[config.mk]
export PLATFORM = asap7
export DESIGN_NAME = hazard_ctrl
export DESIGN_NICKNAME = d
export VERILOG_FILES = /design/src/rtl/hazard_ctrl_pkg.sv /design/src/rtl/hazard_ctrl_perf_cnt.sv /design/src/rtl/hazard_ctrl.sv
export SDC_FILE = /design/constraint.sdc
export NUM_CORES = 1
export LEC_CHECK = 0
export BUFFER_PORTS_ARGS = -buffer_cell BUFx2_ASAP7_75t_R
export CAP_MARGIN = 25
export CORE_UTILIZATION = 25
export CORNER = BC
export CTS_CLUSTER_DIAMETER = 15
export DETAILED_ROUTE_END_ITERATION = 16
export HOLD_SLACK_MARGIN = 3.0
export PLACE_DENSITY = 0.63
export SLEW_MARGIN = 20
export SYNTH_ARGS = -nofsm -noshare
export SYNTH_HDL_FRONTEND = slang
export SYNTH_SLANG_ARGS = --single-unit
[constraint.sdc]
# times in ps, capacitances in fF
create_clock -name cpu_clk -period 158 [get_ports cpu_clk]
set_input_delay 7.9 -clock cpu_clk [delete_from_list [all_inputs] [get_ports cpu_clk]]
set_output_delay 7.9 -clock cpu_clk [all_outputs]
set_load 3 [all_outputs]
[src/rtl/hazard_ctrl_pkg.sv]
// Shared types and defaults for the pipeline hazard controller.
package hazard_ctrl_pkg;

   localparam int unsigned CNT_W            = 8;
   localparam int unsigned PERF_W           = 32;
   localparam int unsigned TIMEOUT_DEF      = 255;
   localparam int unsigned DRAIN_CYCLES_DEF = 4;

   typedef enum logic [1:0] {
      ST_RUN      = 2'd0,
      ST_MEM_WAIT = 2'd1,
      ST_DRAIN    = 2'd2,
      ST_HALTED   = 2'd3
   } hz_state_e;

endpackage

[src/rtl/hazard_ctrl_perf_cnt.sv]
// Wrapping performance counters for load-use stalls, taken-branch flushes and frozen cycles.
module hazard_perf_cnt
   import hazard_ctrl_pkg::*;
(
   input  logic              cpu_clk,
   input  logic              cpu_rst_n,
   input  logic              lu_evt,
   input  logic              br_evt,
   input  logic              wait_evt,
   output logic [PERF_W-1:0] perf_lu_cnt,
   output logic [PERF_W-1:0] perf_br_cnt,
   output logic [PERF_W-1:0] perf_wait_cnt
);

   always_ff @(posedge cpu_clk) begin
      if (!cpu_rst_n) begin
         perf_lu_cnt   <= '0;
         perf_br_cnt   <= '0;
         perf_wait_cnt <= '0;
      end else begin
         if (lu_evt)   perf_lu_cnt   <= perf_lu_cnt + PERF_W'(1);
         if (br_evt)   perf_br_cnt   <= perf_br_cnt + PERF_W'(1);
         if (wait_evt) perf_wait_cnt <= perf_wait_cnt + PERF_W'(1);
      end
   end

endmodule

[src/rtl/hazard_ctrl.sv]
// Pipeline stall/flush/halt sequencer with data-memory wait timeout.
// Perf counters are built only when HAZARD_CTRL_PERF_CNT_EN is defined.
//
// state       | meaning
// ST_RUN      | normal issue; resolves load-use, branch, halt request, memory freeze
// ST_MEM_WAIT | pipeline frozen until dmem_ack or timeout
// ST_DRAIN    | PC held, bubbles injected until the back end is empty
// ST_HALTED   | drained; halt_ack high until halt_req drops
module hazard_ctrl
   import hazard_ctrl_pkg::*;
#(
   parameter int unsigned TIMEOUT      = TIMEOUT_DEF,
   parameter int unsigned DRAIN_CYCLES = DRAIN_CYCLES_DEF
) (
   input  logic              cpu_clk,
   input  logic              cpu_rst_n,
   input  logic              load_use,
   input  logic              br_taken_ex,
   input  logic              dmem_req,
   input  logic              dmem_ack,
   input  logic              halt_req,
   output logic              pc_stall,
   output logic              ifid_stall,
   output logic              idex_stall,
   output logic              exmem_stall,
   output logic              ifid_flush,
   output logic              idex_flush,
   output logic              memwb_flush,
   output logic              halt_ack,
   output logic              mem_abort,
   output logic              bus_err,
   output logic [PERF_W-1:0] perf_lu_cnt,
   output logic [PERF_W-1:0] perf_br_cnt,
   output logic [PERF_W-1:0] perf_wait_cnt
);

   localparam int unsigned DRAIN_W = (DRAIN_CYCLES > 1) ? $clog2(DRAIN_CYCLES) : 1;
   localparam logic [CNT_W-1:0]   WAIT_LOAD  = CNT_W'(TIMEOUT - 1);
   localparam logic [DRAIN_W-1:0] DRAIN_LOAD = DRAIN_W'(DRAIN_CYCLES - 1);

   hz_state_e          state_q, state_d;
   logic [CNT_W-1:0]   wait_q, wait_d;
   logic [DRAIN_W-1:0] drain_q, drain_d;
   logic               bus_err_q;
   logic               freeze;

   assign freeze  = dmem_req & ~dmem_ack;
   assign bus_err = bus_err_q;

   always_ff @(posedge cpu_clk) begin
      if (!cpu_rst_n) begin
         state_q   <= ST_RUN;
         wait_q    <= '0;
         drain_q   <= '0;
         bus_err_q <= 1'b0;
      end else begin
         state_q   <= state_d;
         wait_q    <= wait_d;
         drain_q   <= drain_d;
         bus_err_q <= bus_err_q | mem_abort;
      end
   end

   always_comb begin
      state_d     = state_q;
      wait_d      = wait_q;
      drain_d     = drain_q;
      pc_stall    = 1'b0;
      ifid_stall  = 1'b0;
      idex_stall  = 1'b0;
      exmem_stall = 1'b0;
      ifid_flush  = 1'b0;
      idex_flush  = 1'b0;
      memwb_flush = 1'b0;
      halt_ack    = 1'b0;
      mem_abort   = 1'b0;

      case (state_q)
         ST_RUN: begin
            if (freeze) begin
               {pc_stall, ifid_stall, idex_stall, exmem_stall, memwb_flush} = '1;
               state_d = ST_MEM_WAIT;
               wait_d  = WAIT_LOAD;
            end else if (br_taken_ex) begin
               ifid_flush = 1'b1;
               idex_flush = 1'b1;
            end else begin
               if (load_use) begin
                  pc_stall   = 1'b1;
                  ifid_stall = 1'b1;
                  idex_flush = 1'b1;
               end
               if (halt_req) begin
                  state_d = ST_DRAIN;
                  drain_d = DRAIN_LOAD;
               end
            end
         end
         ST_MEM_WAIT: begin
            // an ack on the terminal cycle wins over the timeout
            if (dmem_ack) begin
               state_d = ST_RUN;
            end else begin
               {pc_stall, ifid_stall, idex_stall, exmem_stall, memwb_flush} = '1;
               if (wait_q == '0) begin
                  mem_abort = 1'b1;
                  state_d   = ST_RUN;
               end else begin
                  wait_d = wait_q - CNT_W'(1);
               end
            end
         end
         ST_DRAIN: begin
            if (freeze) begin
               {pc_stall, ifid_stall, idex_stall, exmem_stall, memwb_flush} = '1;
            end else if (br_taken_ex) begin
               // PC released so the redirect lands; drain restarts behind it
               ifid_flush = 1'b1;
               idex_flush = 1'b1;
               drain_d    = DRAIN_LOAD;
            end else begin
               pc_stall   = 1'b1;
               ifid_flush = 1'b1;
               if (drain_q == '0) state_d = ST_HALTED;
               else               drain_d = drain_q - DRAIN_W'(1);
            end
         end
         ST_HALTED: begin
            pc_stall   = 1'b1;
            ifid_flush = 1'b1;
            halt_ack   = 1'b1;
            if (!halt_req) state_d = ST_RUN;
         end
         default: state_d = ST_RUN;
      endcase

      if (!cpu_rst_n) begin
         {pc_stall, ifid_stall, idex_stall, exmem_stall} = '0;
         {ifid_flush, idex_flush, memwb_flush}           = '0;
         halt_ack  = 1'b0;
         mem_abort = 1'b0;
      end
   end

`ifdef HAZARD_CTRL_PERF_CNT_EN
   logic lu_evt, br_evt, wait_evt;

   // only a load-use stall holds IF/ID without EX/MEM; only a taken branch flushes both
   assign lu_evt   = ifid_stall & ~exmem_stall;
   assign br_evt   = ifid_flush & idex_flush;
   assign wait_evt = exmem_stall;

   hazard_perf_cnt u_perf_cnt (
      .cpu_clk       (cpu_clk),
      .cpu_rst_n     (cpu_rst_n),
      .lu_evt        (lu_evt),
      .br_evt        (br_evt),
      .wait_evt      (wait_evt),
      .perf_lu_cnt   (perf_lu_cnt),
      .perf_br_cnt   (perf_br_cnt),
      .perf_wait_cnt (perf_wait_cnt)
   );
`else
   assign perf_lu_cnt   = '0;
   assign perf_br_cnt   = '0;
   assign perf_wait_cnt = '0;
`endif

endmodule

# After elaboration in Yosys (flattened, before gate mapping)
# Cells that the tools add are included.
word_totals:
  regBits: 13
  inputBits: 7
  elab_cells: 84
classes:
  n_addsub: 2
  n_eq_ne: 17
  n_mux: 49
  bitwise_logic: 3
  n_reduce_logical: 9
ops:
  columns: ["cell", "n"]
  rows:
  - ["two-way mux 2 bit", 15]
  - ["two-way mux 8 bit", 3]
  - ["two-way mux 1 bit", 23]
  - ["!= test 2 bit, second input constant", 10]
  - ["case mux 8 bit (2 select lines)", 1]
  - ["!= test 3 bit, second input constant", 4]
  - ["zero test 8 bit", 1]
  - ["case mux 2 bit (4 select lines)", 1]
  - ["subtractor 8 x 1 -> 8 bit, second input constant", 1]
  - ["AND reduction 7 bit", 1]
  - ["case mux 1 bit (3 select lines)", 2]
  - ["AND reduction 6 bit", 1]
  - ["equality test 2 bit, second input constant", 2]
  - ["zero test 2 bit", 2]
  - ["case mux 1 bit (2 select lines)", 2]
  - ["case mux 1 bit (4 select lines)", 1]
  - ["case mux 2 bit (2 select lines)", 1]
  - ["AND reduction 4 bit", 1]
  - ["nonzero test 2 bit", 2]
  - ["equality test 2 x 1 -> 1 bit, second input constant", 1]
  - ["OR reduction 2 bit", 1]
  - ["subtractor 2 x 1 -> 2 bit, second input constant", 1]
  - ["bitwise AND 1 bit", 1]
  - ["NOT 1 bit", 1]
  - ["bitwise OR 1 bit", 1]

# Depth between registers and ports, before layout
# Gate-level depths: netlist of the first run.
depth:
  word_depth: 6
  depth_mapped: 7
  ltp_nobuf: 5

# Worst setup path after synthesis of the first run
# OpenSTA, ideal clock, no wires.
synth_timing:
  path_type: "reg2reg"
  start: "register wait_q[0]"
  end: "register state_q[1]"
  arrival_time_ps: 167.5
  required_time_ps: 142.8
  path_slack_ps: -24.6
  path_stages_with_launch: 6
  synth_period_minus_slack_ps: 182.6
  cell_sequence: "DFFHQNx1 -> AND5x1 -> AND4x2 -> OR2x6 -> AND3x1 -> OA211x2"
synth_via:
  elab_chain_cells: 3
synth_rtl:
  columns: ["element", "line_no", "text"]
  rows:
  - ["start: declaration", "hazard_ctrl.sv:42", "logic [CNT_W-1:0] wait_q, wait_d;"]
  - ["start signal: assignment", "hazard_ctrl.sv:58", "wait_q <= wait_d;"]
  - ["zero test 8 bit", "hazard_ctrl.sv:105", "if (wait_q == '0) begin"]
  - ["!= test 3 bit (no line)", null, null]
  - ["AND reduction 7 bit (no line)", null, null]
  - ["end signal: assignment", "hazard_ctrl.sv:57", "state_q <= state_d;"]
  - ["end: declaration", "hazard_ctrl.sv:41", "hz_state_e state_q, state_d;"]
# No other way between the ends.
# A chain may end at the register's enable or synchronous reset.

# Worst setup path after layout of the first run
layout_timing:
  start: "register wait_q[3]"
  end: "output port mem_abort"
layout_via:
  elab_chain_cells: 5
layout_rtl:
  columns: ["element", "line_no", "text"]
  rows:
  - ["zero test 8 bit", "hazard_ctrl.sv:105", null]
  - ["two-way mux 1 bit", "hazard_ctrl.sv:105", null]
  - ["two-way mux 1 bit", "hazard_ctrl.sv:101", "if (dmem_ack) begin"]
  - ["two-way mux 1 bit", "hazard_ctrl.sv:78", "case (state_q)"]
  - ["two-way mux 1 bit", "hazard_ctrl.sv:137", "if (!cpu_rst_n) begin"]
  - ["end: declaration", "hazard_ctrl.sv:30", "output logic mem_abort,"]
# No other way between the ends.

==> summary.md, run 1 <==
| Metric | Value |
|---|---|
| Diodes inserted | 0 |
| Tightest Pin Transition | 47.9 ps |
| Total area of multi-input combinational cells | 8.24 um2 |
| Final setup violation count | 18 |
| Unrepaired setup endpoints after global routing | yes |
| Final cell utilization of the core | 31.3% |
| Proportion of layout cells with a drive suffix above 1 | 38.6% |
| Number of vias after detailed routing | 1572 |
| Largest net degree at the start of global routing | 19 |
| Filler cell count | 367 |
| Worst supply voltage drop on vdd | 3.37 mV |
| Critical Path Most Common Cell | BUFx6f_ASAP7_75t_R |
| XOR/XNOR Fraction of Synth Area | 0.800% |
| CTS HTree Levels | 1 |
| Pint | 380 uW |
| Max-slew violation total from the final report | 0 |
| WL final | 423 um |
| Core Area | 77.0 um2 |
| Synthesized instance count | 207 |
| Critical path startpoint category | flip-flop |
| Number of core rows | 32 |
| TritonCTS clock tree | done |
| Required time worst endpoint | 150 ps |
| M4 wire len | 67 um |
| Count of nets after finishing | 257 |
| X dimension of the die | 11.0 um |
| Final min period | 196 ps |
| Worst flop-to-flop path startpoint | state_q[1] |
| Tcrit/Tclk final | 124% |
| Syn Std Cell Area | 20.0 um2 |
| Buffer depth of the longest clock path | 2 |
| Drt initial violations | 60 |
| Fraction of the mapped netlist area in simple logic gates | 19.0% |
| Clock skew | 2.00 ps |
| Remaining design rule violation count | 0 |
| Fraction of power consumed by combinational cells | 60.5% |
| Adder-cell share of the synthesized area | 0% |
| R2R cell count | 7 |
| Cell depth of the worst hold path | 2 |
| Classification of the worst-slack hold path | in -> reg |
| Post-detail-place hpwl | 340 um |
| Share of synthesized registers carrying an async set or reset | 0% |
| Relative slew slack | 85.0% |
| Reg clk slew, reported paths | 19 ps |
| First-pass GRT wire length | 630 um |
| Portion of total power attributed to sequential cells | 27.1% |
| Critical-path cell with the highest stage delay | DFFHQNx1_ASAP7_75t_R |
| Count of warnings emitted by yosys | 1 |
| Fraction of power spent switching nets | 39.3% |
| Critical path start-end classification | reg -> out |
| Total Negative Setup Slacks | -275 ps |
| Register Area | 3.82 um2 |
| Post-route antenna net violation count | 0 |
| Reg2Reg Capture Point | state_q[1] |
| Clock network fraction of total power | 12.4% |
| Final setup slack of the worst path | -38.0 ps |
| Global Route Usage Sum | 3.98% |
| Total CTS buffers | 3 |
| Startpoint of the lowest-slack hold path | cpu_rst_n |
| Top-level port count | 113 |
| Final Wtd Congestion | 0.525 |
| Net Switching | 246 uW |
| Flop and latch count out of synthesis | 13 |
| DR WL M3 | 186 um |
| Largest family of logic cells by synthesized area | buffers and inverters |
| Part of the Yosys area used for sequential elements | 18.9% |
| Routed via count divided by cell count | 5.02 |
| CTS sink count | 13 |
| Critical Path Sink Type | output pin |
| Crit-path cells | AND5x2 -> BUFx6f -> AND2x4 -> AND4x1 -> AND2x2 -> BUFx6f |
| Violations in the final reports | setup timing |
| Clock latency on the worst-skew pair | 32 ps |
| WL M2 | 134 um |
| Root Buffer | BUFx2_ASAP7_75t_R |
| Reg-to-reg setup timing slack | -12 ps |
| Die height | 11.0 um |
| Mean Syn Cell Area | 0.0968 um2 |
| Run status | complete, but fails checks |
| Count of distinct cell types in the synthesized netlist | 30 |
| Cell types with the largest area share after synthesis | BUFx2_ASAP7_75t_R (36%), DFFHQNx1_ASAP7_75t_R (19%), OA21x2_ASAP7_75t_R (6.6%) |
| Leakage Power | 14.7 nW |
| Data arrival time of the critical path | 188 ps |
| Max cap viols | 0 |
| Overflow after GRT | 0 |
| Hold_buf cts | 0 |
| Hold worst-path end | bus_err |
| Effective utilization at floorplan | 26.0% |
| Power density of the placed cells | 26000 nW/um2 |
| Die Footprint | 120 um2 |
| Count of endpoints failing hold in the final timing report | 0 |
| Uppermost metal layer occupied by signal nets | M5 |
| Avg WL per Cell | 1.35 um |
| Via count of the first global-routing pass | 1478 |
| Worst stage delay on the critical path | 43 ps |
| Yosys top cell area share | 36.0% |
| Critical path fanouts, max | 2 |
| Post-route total power | 627 uW |
| Layout area overhead | 20.4% |
| Number of port buffers | 16 |
| Most area-hungry cell type in the Yosys netlist | BUFx2_ASAP7_75t_R |
| Maximum clock rate | 5100 MHz |
| Most instantiated flip-flop cell in the synthesis netlist | DFFHQNx1_ASAP7_75t_R |
| Compound-gate portion of the synthesized area | 18.9% |
| Pre-Repair DR Iteration Count | 2 |
[layer usage]
metal  track usage (%)  vias up
M1                   -      577
M2                7.59      755
M3                7.24      172
M4                2.96       68
M5                1.90        0
M6                   0        0
M7                   0        -
[logic make-up (layout without fill, tap and decap cells)]
| logic type | Yosys count | count (layout) |
|---|---|---|
| and+or+nand+nor | 38 | 38 |
| DFF | 13 | 13 |
| xor gates and xnor gates | 1 | 1 |
| other | 1 | 96 |
| buffers and inverters | 119 | 66 |
| AOI/OAI and AO/OA | 35 | 35 |
[how the worst max path moves through the flow]
stage                    start          to  slack (ps)  cells after the start
floorplan            wait_q[2]  state_q[1]         -16                      5
global placement    state_q[1]   wait_q[4]         -19                      5
detailed placement   wait_q[1]   wait_q[3]         -20                      5
CTS                  wait_q[0]   mem_abort         -39                      6
global route         wait_q[2]   mem_abort         -43                      6
finish               wait_q[3]   mem_abort         -38                      6
[Yosys cell counts (2+ instances only)]
| library cell | count |
|---|---|
| BUFx2_ASAP7_75t_R | 99 |
| INVx1_ASAP7_75t_R | 15 |
| DFFHQNx1_ASAP7_75t_R | 13 |
| OA21x2_ASAP7_75t_R | 13 |
| OA211x2_ASAP7_75t_R | 11 |
| AND3x1_ASAP7_75t_R | 7 |
| AND2x2_ASAP7_75t_R | 6 |
| AO21x1_ASAP7_75t_R | 6 |
| NAND2x1_ASAP7_75t_R | 4 |
| NOR2x1_ASAP7_75t_R | 4 |
| OR3x1_ASAP7_75t_R | 3 |
| OR5x1_ASAP7_75t_R | 3 |
| AND4x1_ASAP7_75t_R | 2 |
| AND4x2_ASAP7_75t_R | 2 |
| AND5x1_ASAP7_75t_R | 2 |
| AOI21x1_ASAP7_75t_R | 2 |
| BUFx6f_ASAP7_75t_R | 2 |
[cell type report]
cell class / count / share of cell area [%]
Tie cell: 96 / 17.4
Sequential cell: 13 / 15.8
Clock buffer: 4 / 1.21
Tap cell: 64 / 7.73
Multi-Input combinational cell: 74 / 34.1
Timing Repair Buffer: 45 / 20.0
Inverter: 17 / 3.69
[registers in the layout (all words and copies together), names as in the netlist]
register and count:
wait_q 8, drain_q 2, state_q 2, bus_err 1
[critical path, delay by kind of cell (launching register included)]
family	cells	cell delay, ps
buffers and inverters	2	26
flip-flops	1	43
AND/OR/NAND/NOR	4	86
[placed cells by master (no fill, tap or decap), types with 2 or more instances in the layout]
cell,count
TIELOx1_ASAP7_75t_R,96
BUFx3_ASAP7_75t_R,21
BUFx6f_ASAP7_75t_R,17
INVx1_ASAP7_75t_R,14
OA21x2_ASAP7_75t_R,13
OA211x2_ASAP7_75t_R,11
DFFHQNx1_ASAP7_75t_R,11
BUFx2_ASAP7_75t_R,11
AND3x1_ASAP7_75t_R,6
AO21x1_ASAP7_75t_R,6
AND2x2_ASAP7_75t_R,5
NAND2x1_ASAP7_75t_R,3
NOR2x1_ASAP7_75t_R,3
OR5x1_ASAP7_75t_R,3
AND4x1_ASAP7_75t_R,2
AOI21x1_ASAP7_75t_R,2
AND4x2_ASAP7_75t_R,2
OR3x1_ASAP7_75t_R,2
DFFHQNx2_ASAP7_75t_R,2
[power by group through the flow]
stage | Clock, mW | Sequential (mW) | Combinational [mW]
2_1_floorplan | 0 | 0.175 | 0.291
3_3_place_gp | 0 | 0.175 | 0.296
4_1_cts | 0.0780 | 0.170 | 0.345
3_5_place_dp | 0 | 0.175 | 0.297
5_1_grt | 0.0840 | 0.170 | 0.393
6_report | 0.0780 | 0.170 | 0.379
[metrics by stage]
step           hold slack (ps)  std cells  setup slack (ps)  area, um2
4_1_cts                   7.83        308             -39.2       23.3
6_report                  8.66        313             -38.0       24.1
5_1_grt                   7.40        313             -43.4       24.1
2_1_floorplan             13.6        302             -16.4       24.5
3_5_place_dp              43.3        297             -19.6       21.4
3_3_place_gp              42.9        297             -18.5       21.4
[timing repair]
action / in CTS / in global routing
endpoints found under the hold margin: 0 / 0
cloned: 0 / 0
setup endpoints to repair: 20 / 20
pin swaps: 14 / 15
gates resized for setup: 30 / 9
setup buffers: 7 / 6
No activity file was read; power rests on OpenSTA's default activity.
==> run 2: changes to the inputs <==
PLACE_DENSITY = 0.62   (was 0.63)
clock period = 210 ps   (was 158 ps; I/O delays follow)
==> run 2 against run 1 <==
  * The run now ends clean
  * Power fell by 39%
  * Critical path depth fell by 1
  * Setup slack improved by 44 ps
  * Sequential power fell by 23%
  * Sequential cell count did not move
  * Global-route usage fell by 0.29 points
  * Cell count fell by 7.7%
  * Critical endpoint unchanged
  * Routed wire length fell by 11%
  * Register-to-register slack improved by 44 ps
  * Die area did not move
  * Cell area fell by 16%
  * Clock power fell by 29%
==> summary.md, run 2 (synthesis results as in run 1) <==
| Metric | Value |
|---|---|
| Die Footprint | 120 um2 |
| Critical path start-end classification | reg -> out |
| Largest net degree at the start of global routing | 19 |
| Remaining design rule violation count | 0 |
| Count of nets after finishing | 233 |
| Most frequent cells in the layout | TIELOx1_ASAP7_75t_R (96), BUFx2_ASAP7_75t_R (20), INVx1_ASAP7_75t_R (15), OA21x2_ASAP7_75t_R (13), DFFHQNx1_ASAP7_75t_R (12) |
| Final Wtd Congestion | 0.540 |
| DR WL M3 | 155 um |
| Final non-filler cell total | 289 |
| Avg WL per Cell | 1.30 um |
| Critical path startpoint category | flip-flop |
| Crit-path cells | BUFx3 -> AND3x1 -> AND4x1 -> AND2x2 -> BUFx2 |
| Minimum hold slack | 9.69 ps |
| Total Negative Setup Slacks | 0 ps |
| Final setup slack of the worst path | 6.25 ps |
| Tcrit/Tclk final | 97.0% |
| Worst stage delay on the critical path | 53 ps |
| Relative slew slack | 85.7% |
| Filler cell count | 363 |
| CTS HTree Levels | 1 |
| Buffer depth of the longest clock path | 2 |
| TritonCTS clock tree | done |
| Drt initial violations | 8 |
| Largest registers | wait_q x8, drain_q x2, state_q x2 |
| Buffers plus inverters on the worst setup path | 2 |
| Leakage Power | 10.0 nW |
| Count of endpoints failing hold in the final timing report | 0 |
| Required time worst endpoint | 200 ps |
| Number of core rows | 32 |
| Critical-path cell with the highest stage delay | DFFHQNx2_ASAP7_75t_R |
| Effective utilization at floorplan | 26.0% |
| Largest register FFs | 8 |
| Pre-Repair DR Iteration Count | 3 |
| Critical path fanouts, max | 9 |
| Total CTS buffers | 3 |
| X dimension of the die | 11.0 um |
| Cell depth of the worst hold path | 2 |
| Layout area overhead | 1.68% |
| Number of vias after detailed routing | 1389 |
| Reg-to-reg setup timing slack | 32 ps |
| WL M2 | 119 um |
| Hold_buf cts | 0 |
| WL final | 375 um |
| Tightest Pin Transition | 45.8 ps |
| Reg clk slew, reported paths | 16 ps |
| Root Buffer | BUFx2_ASAP7_75t_R |
| Reg2Reg Capture Point | state_q[1] |
| Final min period | 204 ps |
| Hold worst-path end | wait_q[0] |
| Run status | finished clean |
| Clock latency on the worst-skew pair | 30 ps |
| Core Area | 77.0 um2 |
| Worst supply voltage drop on vdd | 3.55 mV |
| Die height | 11.0 um |
| Post-route antenna net violation count | 0 |
| Top-level port count | 113 |
| M4 wire len | 64 um |
| Number of port buffers | 16 |
| Unrepaired setup endpoints after global routing | no |
| Inst Count DP | 284 |
| Proportion of layout cells with a drive suffix above 1 | 28.9% |
| Worst flop-to-flop path startpoint | wait_q[2] |
| Clock skew | 2.05 ps |
| Maximum clock rate | 4910 MHz |
| First-pass GRT wire length | 583 um |
| Startpoint of the lowest-slack hold path | cpu_rst_n |
| Global Route Usage Sum | 3.69% |
| Data arrival time of the critical path | 193 ps |
| Via count of the first global-routing pass | 1361 |
| Routed via count divided by cell count | 4.81 |
| Final setup violation count | 0 |
| Top reg by flops | wait_q |
| CTS sink count | 13 |
| Overflow after GRT | 0 |
| Worst path top cell family by delay | simple AND/OR/NAND/NOR gates |
| Diodes inserted | 0 |
| Commonest non-fill, non-tap cell in the layout | TIELOx1_ASAP7_75t_R |
| Post-detail-place hpwl | 319 um |
| Power density of the placed cells | 18700 nW/um2 |
| R2R cell count | 5 |
| Max cap viols | 0 |
| Classification of the worst-slack hold path | in -> reg |
| Max-slew violation total from the final report | 0 |
| Critical Path Sink Type | output pin |
| Post-placement worst setup slack | 27.1 ps |
-- run 2: power by group --
group          total, mW  switching, mW  leakage, nW  internal, mW
clock             0.0554         0.0300        0.174        0.0253
combinational      0.194          0.115         7.71        0.0780
sequential         0.131         0.0152         2.15         0.116
total              0.380          0.161         10.0         0.220
-- run 2: worst reg2reg max path, stage by stage (launching register included) --
cell	delay [ps]
DFFHQNx1_ASAP7_75t_R	47
AND5x1_ASAP7_75t_R	38
AND4x2_ASAP7_75t_R	31
OR2x6_ASAP7_75t_R	20
AND3x1_ASAP7_75t_R	18
OA211x2_ASAP7_75t_R	19
-- run 2: timing repair --
item / in CTS / in global routing
resized for setup: 0 / 1
setup buffers: 0 / 1
setup endpoints to repair: 0 / 1
-- run 2: final cells by class --
cell class	count	area [um2]	share of cell area, %
timing repair buffer	21	1.60	7.87
multi-input combinational	74	7.76	38.1
tie	96	4.20	20.6
inverter	17	0.860	4.22
sequential	13	3.81	18.7
tap	64	1.87	9.16
clock buffer	4	0.292	1.43
-- run 2: how the worst max path moves through the flow --
stage | start | endpoint | slack [ps] | cells after the start
after detailed placement | wait_q[2] | wait_q[1] | 27 | 5
final | state_q[1] | mem_abort | 6 | 5
after global routing | state_q[1] | mem_abort | 0.9 | 5
after floorplan | wait_q[0] | state_q[1] | 27 | 5
after CTS | state_q[1] | mem_abort | 0.3 | 5
after global placement | wait_q[1] | state_q[1] | 28 | 5
-- run 2: routing by layer --
metal  vias to the layer above  GRT usage (%)  share of wire, %
M1                         529              -                 -
M2                         647           6.62                32
M3                         153           6.37                41
M4                          60           2.89                17
M5                           0           2.52               9.6
M6                           0              0                 0
M7                           -              0                 0
-- run 2: per-stage QoR --
step	power, mW	utilization [%]	cell area, um2
finish	0.380	26.5	20.4
global route	0.394	26.5	20.4
CTS	0.378	26.3	20.3
detailed placement	0.324	26.0	20.0
global placement	0.324	26.0	20.0
floorplan	0.345	-	24.2
==> run 3: changes to the inputs <==
CELL_PAD_IN_SITES_DETAIL_PLACEMENT = 0   (was default)
CELL_PAD_IN_SITES_GLOBAL_PLACEMENT = 1   (was default)
PLACE_DENSITY = 0.81   (was 0.62)
==> run 3 against run 2 <==
  * Power rose by 1.9%
  * Highest routed layer unchanged
  * Routed wire length is 1.6% higher
  * Die area did not move
  * Via count rose by 0.65%
  * Setup slack improved by 1.9 ps
  * Maximum frequency grew 0.96%
  * Critical endpoint unchanged
  * Critical path depth did not move
  * Clock power is 3% higher
  * Hold slack worse by 0.90 ps
  * Critical path type unchanged
  * Global-route usage hardly changed
  * Combinational power is 4% higher
==> summary.md, run 3 (synthesis results as in run 1) <==
| Metric | Value |
|---|---|
| Run status | finished clean |
| R2R cell count | 6 |
| Count of nets after finishing | 236 |
| Number of vias after detailed routing | 1398 |
| Clock skew | 1.68 ps |
| Max cap viols | 0 |
| Hold_buf cts | 0 |
| Global Route Usage Sum | 3.70% |
| CTS sink count | 13 |
| Critical Path Most Common Cell | AND2x2_ASAP7_75t_R |
| Tightest Pin Transition | 47.3 ps |
| Die Footprint | 120 um2 |
| Drt initial violations | 48 |
| Worst flop-to-flop path startpoint | state_q[1] |
| Diodes inserted | 0 |
| Critical-path cell with the highest stage delay | DFFHQNx1_ASAP7_75t_R |
| Largest net degree at the start of global routing | 19 |
| Worst stage delay on the critical path | 47 ps |
| Top-level port count | 113 |
| Maximum clock rate | 4960 MHz |
| Reg clk slew, reported paths | 18 ps |
| Die height | 11.0 um |
| Tcrit/Tclk final | 96.1% |
| Core Area | 77.0 um2 |
| Via count of the first global-routing pass | 1389 |
| Number of core rows | 32 |
| Pre-Repair DR Iteration Count | 4 |
| Max-slew violation total from the final report | 0 |
| Critical path fanouts, max | 4 |
| Largest registers | wait_q x8, drain_q x2, state_q x2 |
| Count of endpoints failing hold in the final timing report | 0 |
| Number of port buffers | 16 |
| TritonCTS clock tree | done |
| Clock latency on the worst-skew pair | 31 ps |
| Required time worst endpoint | 200 ps |
| Critical path startpoint category | flip-flop |
| Reg-to-reg setup timing slack | 29 ps |
| Inst Count DP | 285 |
| Crit path depth | 5 |
| Avg WL per Cell | 1.30 um |
| Effective utilization at floorplan | 26.0% |
| Layout area overhead | 2.98% |
| Data arrival time of the critical path | 191 ps |
| Buffer depth of the longest clock path | 2 |
| Remaining design rule violation count | 0 |
| Power density of the placed cells | 18800 nW/um2 |
| Buffers plus inverters on the worst setup path | 1 |
| WL final | 381 um |
| Leakage Power | 10.3 nW |
| Final non-filler cell total | 292 |
| Worst path top cell family by delay | simple AND/OR/NAND/NOR gates |
| X dimension of the die | 11.0 um |
| Top reg by flops | wait_q |
| Most frequent cells in the layout | TIELOx1_ASAP7_75t_R (96), BUFx2_ASAP7_75t_R (20), INVx1_ASAP7_75t_R (15), OA21x2_ASAP7_75t_R (13), DFFHQNx1_ASAP7_75t_R (12) |
| Final setup violation count | 0 |
| Classification of the worst-slack hold path | in -> reg |
| Critical path start-end classification | reg -> out |
| Timing startpoint of the critical path | wait_q[1] |
| Overflow after GRT | 0 |
| CTS HTree Levels | 1 |
| Relative slew slack | 85.2% |
| Final min period | 202 ps |
| Commonest non-fill, non-tap cell in the layout | TIELOx1_ASAP7_75t_R |
| Routed via count divided by cell count | 4.79 |
| Post-route antenna net violation count | 0 |
| Total Negative Setup Slacks | 0 ps |
| Unrepaired setup endpoints after global routing | no |
| Root Buffer | BUFx2_ASAP7_75t_R |
| Worst supply voltage drop on vdd | 3.83 mV |
| Reg2Reg Capture Point | wait_q[4] |
| First-pass GRT wire length | 577 um |
| Largest register FFs | 8 |
| Post-detail-place hpwl | 327 um |
| Final Wtd Congestion | 0.504 |
| Proportion of layout cells with a drive suffix above 1 | 29.8% |
| Critical Path End | mem_abort |
| Crit-path cells | AND5x1 -> AND2x2 -> AND4x1 -> AND2x2 -> BUFx2 |
| Total CTS buffers | 3 |
| Critical Path Sink Type | output pin |
==> run 3: cell count changes in the layout (fill, tap and decap cells not counted) <==
cell               change
BUFx3_ASAP7_75t_R      +3
==> run 3: worst min-delay path by stage <==
stage                       to  slack, ps  cells past startpoint      start
finish               wait_q[0]          9                      2  cpu_rst_n
detailed placement     bus_err         45                      2  cpu_rst_n
global placement       bus_err         44                      2  cpu_rst_n
CTS                    bus_err          8                      2  cpu_rst_n
floorplan           drain_q[1]         16                      2  cpu_rst_n
global route           bus_err          9                      2  cpu_rst_n
==> run 3: metrics by stage <==
stage	total power, mW	instance area (um2)	hold slack [ps]	setup slack [ps]	utilization [%]
after CTS	0.382	20.4	8.14	2.72	26.5
after global placement	0.326	20.1	44.3	26.9	26.1
after floorplan	0.345	24.2	16.2	27.3	-
final	0.387	20.6	8.79	8.19	26.8
after global routing	0.402	20.6	9.46	1.96	26.8
after detailed placement	0.326	20.1	44.6	27.0	26.1
==> run 3: power by group <==
part / switching (mW) / internal [mW] / total, mW / leakage, nW
clock network: 0.0318 / 0.0254 / 0.0572 / 0.174
logic: 0.119 / 0.0826 / 0.202 / 8.01
registers: 0.0122 / 0.116 / 0.128 / 2.15
==> run 3: cell type report <==
class	instances	area [um2]
fillers	375	56.3
multi-input cells	74	7.76
tie cells	96	4.20
flip-flops and latches	13	3.81
repair buffers	24	1.87
well taps	64	1.87
inverters	17	0.860
clock buffers	4	0.292
==> run 3: per-layer routing <==
metal | track usage, % | part of all wire, % | up-vias | wire length (um)
M7 | 0 | 0 | - | 0
M6 | 0 | 0 | 0 | 0
M5 | 2.04 | 9.7 | 0 | 37
M4 | 2.96 | 15 | 64 | 58
M3 | 6.47 | 42 | 151 | 160
M2 | 6.93 | 33 | 648 | 124
M1 | - | - | 535 | -
==> run 3: timing repair <==
item,CTS,global route
setup endpoints to repair,1,1
setup buffers,0,3
cloned,0,0
gates resized for setup,1,0
